--- src/rtl/cdb_arbiter_pkg.sv ---
// Shared types and constants for the common data bus arbiter and its source queues.
package cdb_arbiter_pkg;

    localparam int ROB_IDX_W = 4;
    localparam int WORD_W    = 32;

    typedef logic [ROB_IDX_W-1:0] ROB_IDX_TP;
    typedef logic [WORD_W-1:0]    WORD_TP;

    localparam ROB_IDX_TP ZERO_ROB_IDX = '0;
    localparam WORD_TP    ZERO_WORD    = '0;
    localparam logic      TRUE         = 1'b1;
    localparam logic      FALSE        = 1'b0;

    typedef struct packed {
        ROB_IDX_TP src;
        WORD_TP    val;
    } cdb_entry_t;

    typedef enum logic {
        SRC_ALU = 1'b0,
        SRC_LD  = 1'b1
    } src_e;

endpackage

--- src/rtl/cdb_src_queue.sv ---
// Per-source completion FIFO with registered almost-full flag and rollback flush.
module cdb_src_queue
    import cdb_arbiter_pkg::*;
#(
    parameter int QUEUE_DEPTH = 4,
    parameter int QUEUE_AW    = 2
) (
    input  logic                 clk,
    input  logic                 rst,
    input  logic                 rdy,
    input  logic                 flush,
    input  logic                 push,
    input  logic [ROB_IDX_W-1:0] push_src,
    input  logic [WORD_W-1:0]    push_val,
    input  logic                 pop,
    output logic [ROB_IDX_W-1:0] head_src,
    output logic [WORD_W-1:0]    head_val,
    output logic                 empty,
    output logic                 full
);

    localparam logic [QUEUE_AW:0] DEPTH_C  = (QUEUE_AW+1)'(QUEUE_DEPTH);
    localparam logic [QUEUE_AW:0] ALMOST_C = (QUEUE_AW+1)'(QUEUE_DEPTH - 1);

    cdb_entry_t             mem_q [QUEUE_DEPTH];
    logic [QUEUE_AW-1:0]    rd_ptr_q, rd_ptr_d;
    logic [QUEUE_AW-1:0]    wr_ptr_q, wr_ptr_d;
    logic [QUEUE_AW:0]      count_q, count_d;
    logic                   full_q;
    logic                   do_push, do_pop;

    always_comb begin
        do_pop   = pop && (count_q != '0);
        do_push  = push && (count_q != DEPTH_C);
        rd_ptr_d = rd_ptr_q + QUEUE_AW'(do_pop);
        wr_ptr_d = wr_ptr_q + QUEUE_AW'(do_push);
        count_d  = count_q + (QUEUE_AW+1)'(do_push) - (QUEUE_AW+1)'(do_pop);
    end

    // Full leaves one spare slot for the result already in flight from the producer.
    always_ff @(posedge clk) begin
        if (rst) begin
            rd_ptr_q <= '0;
            wr_ptr_q <= '0;
            count_q  <= '0;
            full_q   <= FALSE;
        end else if (rdy) begin
            if (flush) begin
                rd_ptr_q <= '0;
                wr_ptr_q <= '0;
                count_q  <= '0;
                full_q   <= FALSE;
            end else begin
                rd_ptr_q <= rd_ptr_d;
                wr_ptr_q <= wr_ptr_d;
                count_q  <= count_d;
                full_q   <= (count_d >= ALMOST_C);
            end
        end
    end

    always_ff @(posedge clk) begin
        if (!rst && rdy && !flush && do_push) begin
            mem_q[wr_ptr_q] <= '{src: push_src, val: push_val};
        end
    end

    assign head_src = mem_q[rd_ptr_q].src;
    assign head_val = mem_q[rd_ptr_q].val;
    assign empty    = (count_q == '0);
    assign full     = full_q;

endmodule

--- src/rtl/cdb_arbiter.sv ---
// Round-robin CDB arbiter between ALU and load completions with per-source bypass.
// Optional performance counters are built when CDB_PERF_EN is defined.
module cdb_arbiter
    import cdb_arbiter_pkg::*;
#(
    parameter int QUEUE_DEPTH = 4,
    parameter int QUEUE_AW    = 2
) (
    input  logic                 clk,
    input  logic                 rst,
    input  logic                 rdy,
    input  logic                 rb,
    input  logic                 alu_valid,
    input  logic [ROB_IDX_W-1:0] alu_src,
    input  logic [WORD_W-1:0]    alu_val,
    output logic                 alu_full,
    input  logic                 ld_valid,
    input  logic [ROB_IDX_W-1:0] ld_src,
    input  logic [WORD_W-1:0]    ld_val,
    output logic                 ld_full,
    output logic                 cdb_valid,
    output logic [ROB_IDX_W-1:0] cdb_src,
    output logic [WORD_W-1:0]    cdb_val
`ifdef CDB_PERF_EN
    ,
    output logic [31:0]          perf_conflict_cnt,
    output logic [31:0]          perf_full_cnt
`endif
);

    logic                 alu_empty, ld_empty;
    logic [ROB_IDX_W-1:0] alu_head_src, ld_head_src;
    logic [WORD_W-1:0]    alu_head_val, ld_head_val;
    logic                 alu_cand_v, ld_cand_v, conflict, any_cand, grant_ld;
    logic                 alu_push, alu_pop, ld_push, ld_pop;
    logic [ROB_IDX_W-1:0] win_src;
    logic [WORD_W-1:0]    win_val;

    logic                 cdb_valid_q;
    logic [ROB_IDX_W-1:0] cdb_src_q;
    logic [WORD_W-1:0]    cdb_val_q;
    src_e                 last_grant_q;

    // A queued head always beats the same source's bypass so per-source order is FIFO.
    always_comb begin
        alu_cand_v = !alu_empty || alu_valid;
        ld_cand_v  = !ld_empty || ld_valid;
        conflict   = alu_cand_v && ld_cand_v;
        any_cand   = alu_cand_v || ld_cand_v;
        grant_ld   = conflict ? (last_grant_q == SRC_ALU) : ld_cand_v;
        alu_pop    = any_cand && !grant_ld && !alu_empty;
        ld_pop     = grant_ld && !ld_empty;
        alu_push   = alu_valid && !(any_cand && !grant_ld && alu_empty);
        ld_push    = ld_valid && !(grant_ld && ld_empty);
        win_src    = grant_ld ? (ld_empty ? ld_src : ld_head_src)
                              : (alu_empty ? alu_src : alu_head_src);
        win_val    = grant_ld ? (ld_empty ? ld_val : ld_head_val)
                              : (alu_empty ? alu_val : alu_head_val);
    end

    cdb_src_queue #(.QUEUE_DEPTH(QUEUE_DEPTH), .QUEUE_AW(QUEUE_AW)) u_alu_queue (
        .clk(clk), .rst(rst), .rdy(rdy), .flush(rb),
        .push(alu_push), .push_src(alu_src), .push_val(alu_val), .pop(alu_pop),
        .head_src(alu_head_src), .head_val(alu_head_val),
        .empty(alu_empty), .full(alu_full)
    );

    cdb_src_queue #(.QUEUE_DEPTH(QUEUE_DEPTH), .QUEUE_AW(QUEUE_AW)) u_ld_queue (
        .clk(clk), .rst(rst), .rdy(rdy), .flush(rb),
        .push(ld_push), .push_src(ld_src), .push_val(ld_val), .pop(ld_pop),
        .head_src(ld_head_src), .head_val(ld_head_val),
        .empty(ld_empty), .full(ld_full)
    );

    // Reset and rollback park last_grant on LD so the ALU wins the first conflict.
    always_ff @(posedge clk) begin
        if (rst) begin
            cdb_valid_q  <= FALSE;
            cdb_src_q    <= ZERO_ROB_IDX;
            cdb_val_q    <= ZERO_WORD;
            last_grant_q <= SRC_LD;
        end else if (rdy) begin
            if (rb) begin
                cdb_valid_q  <= FALSE;
                last_grant_q <= SRC_LD;
            end else begin
                cdb_valid_q <= any_cand;
                if (any_cand) begin
                    cdb_src_q    <= win_src;
                    cdb_val_q    <= win_val;
                    last_grant_q <= grant_ld ? SRC_LD : SRC_ALU;
                end
            end
        end
    end

    assign cdb_valid = cdb_valid_q;
    assign cdb_src   = cdb_src_q;
    assign cdb_val   = cdb_val_q;

`ifdef CDB_PERF_EN
    logic [31:0] conflict_cnt_q, full_cnt_q;

    // Counters survive rollback; only reset clears them.
    always_ff @(posedge clk) begin
        if (rst) begin
            conflict_cnt_q <= '0;
            full_cnt_q     <= '0;
        end else if (rdy) begin
            if (!rb && conflict) begin
                conflict_cnt_q <= conflict_cnt_q + 32'd1;
            end
            if (alu_full || ld_full) begin
                full_cnt_q <= full_cnt_q + 32'd1;
            end
        end
    end

    assign perf_conflict_cnt = conflict_cnt_q;
    assign perf_full_cnt     = full_cnt_q;
`endif

endmodule
--- config.mk ---
export PLATFORM = asap7
export DESIGN_NAME = cdb_arbiter
export DESIGN_NICKNAME = d
export VERILOG_FILES = /design/src/rtl/cdb_arbiter_pkg.sv /design/src/rtl/cdb_src_queue.sv /design/src/rtl/cdb_arbiter.sv
export SDC_FILE = /design/constraint.sdc
export NUM_CORES = 1
export LEC_CHECK = 0
export BUFFER_PORTS_ARGS = -buffer_cell BUFx3_ASAP7_75t_R
export CELL_PAD_IN_SITES_DETAIL_PLACEMENT = 1
export CELL_PAD_IN_SITES_GLOBAL_PLACEMENT = 2
export CORE_MARGIN = 1.2
export CORE_UTILIZATION = 37
export CORNER = TC
export CTS_BUF_LIST = BUFx8_ASAP7_75t_R
export DETAILED_ROUTE_END_ITERATION = 10
export GPL_TIMING_DRIVEN = 1
export HOLD_SLACK_MARGIN = 10.0
export PLACE_DENSITY_LB_ADDON = 0.1
export SYNTH_ARGS = -nofsm -noshare
export SYNTH_HDL_FRONTEND = slang
export SYNTH_SLANG_ARGS = --single-unit
--- constraint.sdc ---
# times in ps, capacitances in fF
create_clock -name clk -period 430 [get_ports clk]
set_clock_uncertainty 15 [all_clocks]
set_input_delay 21.5 -clock clk [delete_from_list [all_inputs] [get_ports clk]]
set_output_delay 21.5 -clock clk [all_outputs]
set_load 3 [all_outputs]
==> flow_metrics.env, run 1 <==
export IMPL_grt_max_degree=97
export IMPL_syn_mean_instance_area_sq_um=0.1261
export IMPL_report_final_setup_viol=0
export IMPL_gp_congestion=0.5306
export IMPL_async_flop_share_pct=0
export IMPL_yosysSeqAreaShare_pct=41.00
export IMPL_cap_violations=0
export IMPL_cts_tree="done"
export IMPL_nNetsFinal=2481
export IMPL_drt_total_wl_mm=6.434
export IMPL_synth_nets=2032
export IMPL_leakagePower_nw=281.9
export IMPL_ys_seq_elements=346
export IMPL_drive_gt1_share_pct=41.62
export IMPL_fmax_mhz=2400
export IMPL_yosys_area_top_type="DFFHQNx1"
export IMPL_first_global_vias=17722
export IMPL_yosysMostFrequentCell="DFFHQNx1"
export IMPL_slew_headroom_pct=40.83
export IMPL_finalCritPeriodShare_pct=96.90
export IMPL_vias_per_cell=7.008
export IMPL_grt_overflow_total=0
export IMPL_start_kind="register"
export IMPL_die_area_sq_um=794.6
export IMPL_die_x_microns=28.19
export IMPL_finalCriticalPeriod_ps=416.7
export IMPL_initial_core_util_pct=37.72
export IMPL_clockRootBuffer="BUFx8"
export IMPL_finalPower_mw=2.582
export IMPL_hold_viol=0
export IMPL_diodes=0
export IMPL_ios=117
export IMPL_grt_usage_pct=9.591
export IMPL_grt_pass1_wl_mm=9.790
export IMPL_required_ps=489
export IMPL_critPathKind="register to register"
export IMPL_hpwl_mm=3.706
export IMPL_portBuffers=116
export IMPL_area_delta_synth_final_pct=18.47
export IMPL_synth_area_leaders="DFFHQNx1, NOR2x1, OA211x2"
export IMPL_synth_top_area_share_pct=41.00
export IMPL_cts_buffer_depth=3
export IMPL_yosys_warnings=1
export IMPL_clk_pin_slew_ps=15
export IMPL_first_pass_iters=5
export IMPL_power_density_nw_per_um2=8858
export IMPL_synthCells=1952
export IMPL_clkSinkCount=346
export IMPL_die_h_microns=28.19
export IMPL_drc=0
export IMPL_cts_buffers=47
export IMPL_cts_max_level=2
export IMPL_avgRoutedWirePerCell_microns=2.414
export IMPL_coreArea_sq_um=652.4
export IMPL_synthFlopType="DFFHQNx1"
export IMPL_tightest_slew_ps=189.3
export IMPL_clock_latency_ps=87
export IMPL_ant_nets=0
export IMPL_first_iter_violations=396
export IMPL_outcome="finished clean"
export IMPL_ys_types=37
export IMPL_rows=94
export IMPL_ir_drop_v=0.002279
export IMPL_vias=18677
export IMPL_crit_arrival_ps=475
export IMPL_hp_class="primary input to register"
export IMPL_end_kind="register"
export IMPL_maxSlewViolCount=0
export IMPL_crit_fanout=3
export IMPL_yosys_top_cells_count="DFFHQNx1, NOR2x1, AO21x1, INVx1, OA211x2"
export IMPL_netlist_area_sq_um=246.1
export IMPL_post_cts_resized=0
export IMPL_hold_ws_ps=16.01
==> sequential cells by signal (all words and copies together), names as in the netlist, 2 cells and up, named ones only <==
signal,count
cdb_src,4
u_alu_queue.mem_q,144
u_ld_queue.mem_q,144
cdb_val,32
u_ld_queue.wr_ptr_q,2
u_alu_queue.rd_ptr_q,2
u_alu_queue.count_q,3
u_ld_queue.count_q,3
u_ld_queue.rd_ptr_q,2
u_alu_queue.wr_ptr_q,2
==> power by group <==
group | internal, mW | leakage [nW] | switching (mW) | total (mW)
clock | 0.448 | 14.0 | 0.355 | 0.803
sequential | 1.13 | 75.5 | 0.0763 | 1.21
combinational | 0.354 | 192 | 0.218 | 0.572
total | 1.93 | 282 | 0.649 | 2.58
==> critical path, cell delays in order (launching register included) <==
cell and delay [ps]:
DFFHQNx1 68, NAND3x2 15, OA21x2 29, OR3x1 34, OA21x2 22, OR2x2 25
FAx1 22, XOR2x2 33, OR4x1 36, OA211x2 41, OA21x2 21, AOI221x1 15
OA21x2 25
==> final timing paths <==
path	startpoint	endpoint	slack [ps]	cells after the start
max	u_ld_queue.count_q[2]$_SDFFE_PP0P_	u_alu_queue.full$_SDFFE_PP0P_	13	12
min	alu_val[7]	u_alu_queue.mem_q[1][7]$_DFFE_PP_	16	6
max reg2reg	u_ld_queue.count_q[2]$_SDFFE_PP0P_	u_alu_queue.full$_SDFFE_PP0P_	13	12
min reg2reg	u_alu_queue.rd_ptr_q[0]$_SDFFE_PP0P_	register	50	2
==> layer usage <==
metal	part of all wire, %	global-route usage [%]	wire (microns)	vias up
M1	-	-	-	7423
M3	47	19.33	3052	632
M7	0	0	0	-
M2	44	23.28	2817	10467
M5	2.5	1.751	164	0
M6	0	0	0	0
M4	6.2	2.251	399	155
==> stage by stage <==
step	std cells	util [%]	area, sq um	setup slack (ps)	TNS (ps)
after floorplan	1952	-	246.1	-16.47	-16.47
after global placement	2202	38.72	252.6	13.91	0
after detailed placement	2202	38.72	252.6	10.03	0
after CTS	2664	44.68	291.5	7.968	0
after global routing	2665	44.69	291.6	-0.6252	-0.6252
final	2665	44.69	291.6	13.34	0
==> cell usage in the layout, fill, tap and decap left out, types with 3 or more instances in the layout <==
master	n
OA211x2	201
NOR2x1	280
BUFx10	3
OA21x2	54
AND2x2	5
BUFx8	56
NAND2x1	169
XNOR2x2	3
INVx1	224
BUFx6f	20
OAI21x1	3
OR2x2	3
AOI21x1	5
AND3x1	46
AND4x1	7
OR4x1	3
AO21x1	249
AO21x2	120
BUFx2	385
OR3x1	77
BUFx3	149
DFFHQNx1	343
==> kinds of logic (layout without fill, tap and decap cells) <==
logic type	after synthesis	in the layout	share of synthesized area, %
DFF	346	346	41.00
and+or+nand+nor	597	597	21.54
xor gates and xnor gates	5	5	0.3258
buffers and inverters	362	839	10.52
AOI/OAI and AO/OA	640	640	26.45
adders and majority gates	2	2	0.1659
==> cell type report <==
cell class	instances	area [sq um]
fillers	4388	360.8
multi-input cells	1244	119.3
flip-flops and latches	346	101.0
repair buffers	557	44.63
clock buffers	56	9.798
inverters	205	8.967
well taps	236	6.882
clock inverters	21	0.9914
==> what timing repair did <==
item | CTS | global route
endpoints found under the setup margin | 0 | 1
hold endpoints to repair | 344 | 0
setup buffers | 0 | 1
hold buffers | 385 | 0
No activity file was read; power rests on OpenSTA's default activity.
==> inputs of run 2 (changes only) <==
- SYNTH_HIERARCHICAL: default -> 1
- SYNTH_MINIMUM_KEEP_SIZE: default -> 0
==> run 2 against run 1 <==
Against the previous run: via count is 4.8% higher; design area is 4.3% higher; die area is 4.1% higher; combinational power is 1% higher; sequential cell count stayed put; first-iteration DRC count is 31% higher; sequential share of layout area is 1.4 points lower; non-clock buffer count is 13 higher; largest power group unchanged; highest routed layer unchanged.
==> flow_metrics.env, run 2 <==
export IMPL_setup_tns_final_ps=0
export IMPL_maxSlewViolCount=0
export IMPL_grt_overflow_total=0
export IMPL_netlist_area_sq_um=257.3
export IMPL_slew_headroom_pct=53.04
export IMPL_synth_area_leaders="DFFHQNx1, AO21x1, NOR2x1"
export IMPL_clkSinkCount=346
export IMPL_clock_latency_ps=87
export IMPL_drive_gt1_share_pct=38.81
export IMPL_cts_max_level=2
export IMPL_synth_top_area_share_pct=39.22
export IMPL_area_delta_synth_final_pct=18.19
export IMPL_avgRoutedWirePerCell_microns=2.409
export IMPL_first_pass_iters=4
export IMPL_required_ps=486
export IMPL_finalCritPeriodShare_pct=99.83
export IMPL_yosys_top_cells_count="DFFHQNx1, AO21x1, INVx1, NOR2x1, AO21x2"
export IMPL_first_global_vias=19044
export IMPL_internal_power_mw=1.965
export IMPL_yosys_area_top_type="DFFHQNx1"
export IMPL_multiInputGateArea_sq_um=127.6
export IMPL_synthCells=2077
export IMPL_cap_violations=0
export IMPL_finalCriticalPeriod_ps=429.2
export IMPL_grt_max_degree=89
export IMPL_grt_usage_pct=9.688
export IMPL_cts_buffer_depth=3
export IMPL_crit_arrival_ps=485
export IMPL_diodes=0
export IMPL_rsz0062_at_grt="yes"
export IMPL_layoutNonFillerInstCount=2804
export IMPL_start_kind="register"
export IMPL_clk_pin_slew_ps=15
export IMPL_mostFrequentLayoutCells="BUFx2, DFFHQNx1, AO21x1, INVx1, NOR2x1"
export IMPL_syn_mean_instance_area_sq_um=0.1239
export IMPL_final_common_cell="BUFx2"
export IMPL_ys_seq_elements=346
export IMPL_final_util_pct=44.14
export IMPL_crit_fanout=3
export IMPL_ys_types=39
export IMPL_hp_class="primary input to register"
export IMPL_dr_wl_m4_microns=339
export IMPL_hold_viol=0
export IMPL_coreArea_sq_um=688.7
export IMPL_drt_total_wl_mm=6.755
export IMPL_p_clk_share_pct=32.5
export IMPL_first_iter_violations=520
export IMPL_leakagePower_nw=290.9
export IMPL_ir_drop_v=0.002377
export IMPL_clockRootBuffer="BUFx8"
export IMPL_yosysMostFrequentCell="DFFHQNx1"
export IMPL_end_kind="register"
export IMPL_m2Wirelength_mm=3.024
export IMPL_drc=0
export IMPL_ios=117
export IMPL_ant_nets=0
export IMPL_hold_ws_ps=16.28
export IMPL_critPathKind="register to register"
export IMPL_seq_power_share_pct=45.4
export IMPL_cts_buffers=47
export IMPL_wl_m3_mm=3.215
export IMPL_power_density_nw_per_um2=8669
export IMPL_report_final_setup_viol=0
export IMPL_pwr_share_comb_pct=22.0
export IMPL_finalPower_mw=2.636
export IMPL_initial_core_util_pct=37.35
export IMPL_rows=97
export IMPL_switching_power_mw=0.6699
export IMPL_cts_tree="done"
export IMPL_hpwl_mm=3.977
export IMPL_die_area_sq_um=827.5
export IMPL_dp_cells=2321
export IMPL_yosys_warnings=34
export IMPL_vias_per_cell=6.982
export IMPL_die_x_microns=28.77
export IMPL_nNetsFinal=2604
export IMPL_tightest_slew_ps=150.3
export IMPL_register_area_sq_um=101.0
export IMPL_async_flop_share_pct=0
export IMPL_synth_nets=2157
export IMPL_die_h_microns=28.77
export IMPL_synthFlopType="DFFHQNx1"
export IMPL_swShare_pct=25.42
export IMPL_grt_pass1_wl_mm=10.33
export IMPL_fmax_mhz=2330
export IMPL_n_fill_cell=4604
export IMPL_gp_congestion=0.5491
export IMPL_portBuffers=116
export IMPL_outcome="finished clean"
export IMPL_vias=19578
export IMPL_yosysSeqAreaShare_pct=39.22
run 2: cell types whose count changed after synthesis, sizes merged, moves of 35 or more:
cell / previous run / this run
AO21: 369 / 441
INV: 205 / 247
AND3: 46 / 84
AND2: 5 / 83
AO221: 1 / 38
AOI21: 5 / 76
NAND2: 169 / 120
AO32: 3 / 39
NOR2: 280 / 226
OR3: 77 / 42
OA211: 201 / 78
run 2: worst max-delay path: stages, from the launching register on:
cell and delay [ps]:
DFFHQNx1 54, AND3x1 33, INVx2 13, OAI21x1 19, AND2x4 23, OA21x2 23
AND2x2 21, AOI211x1 9, OR3x1 35, OR2x2 29, FAx1 28, XNOR2x2 35
XNOR2x2 36, OAI22x1 13, AO32x1 27
run 2: path summary, 6_finish.rpt:
path / from / to / slack, ps / cells past startpoint
setup reg to reg: u_alu_queue/count_q[0]$_SDFFE_PP0P_ / u_alu_queue/full$_SDFFE_PP0P_ / 0.8 / 14
setup / recovery: u_alu_queue/count_q[0]$_SDFFE_PP0P_ / u_alu_queue/full$_SDFFE_PP0P_ / 0.8 / 14
hold / removal: ld_val[5] / u_ld_queue/mem_q[0][5]$_DFFE_PP_ / 16 / 6
hold reg to reg: u_alu_queue/rd_ptr_q[0]$_SDFFE_PP0P_ / register / 46 / 1
run 2: layer usage:
metal | part of all wire (%) | GRT usage (%)
M7 | 0 | 0
M6 | 0 | 0
M2 | 45 | 23.49
M3 | 48 | 19.77
M5 | 2.6 | 1.824
M4 | 5.0 | 1.934
run 2: final cells by class:
| cell class | instances | area share [%] |
|---|---|---|
| multi-input cells | 1312 | 41.97 |
| flip-flops and latches | 346 | 33.21 |
| repair buffers | 570 | 14.98 |
| inverters | 247 | 3.577 |
| clock buffers | 62 | 3.568 |
| well taps | 243 | 2.331 |
| clock inverters | 24 | 0.3597 |
run 2: kinds of logic after synthesis:
kind of cell,synth area share (%)
flip-flops,39.22
AND/OR/NAND/NOR,19.81
buffers and inverters,11.22
adder cells (fa/ha/maj),0.1587
AO/OA/AOI/OAI,29.28
XOR/XNOR,0.3117
run 2: metrics by stage:
step                setup WS (ps)  cell area (sq um)
CTS                        0.9756              303.8
global placement            3.467              263.0
detailed placement         0.3033              263.0
floorplan                  -78.21              257.6
finish                     0.7508              304.0
global route               -11.91              304.0
run 2: power by group through the flow:
stage	sequential (mW)	combinational (mW)	clock (mW)
floorplan	1.22	0.448	0
global placement	1.23	0.519	0
detailed placement	1.23	0.522	0
CTS	1.20	0.580	0.871
global route	1.20	0.610	0.908
finish	1.20	0.580	0.858
run 2: repair_timing:
action | CTS | global route
hold buffers | 396 | 0
pin swaps | 0 | 8
gates cloned | 0 | 0
gates resized for setup | 1 | 3
setup buffers | 0 | 1
endpoints found under the setup margin | 2 | 4
endpoints found under the hold margin | 346 | 0
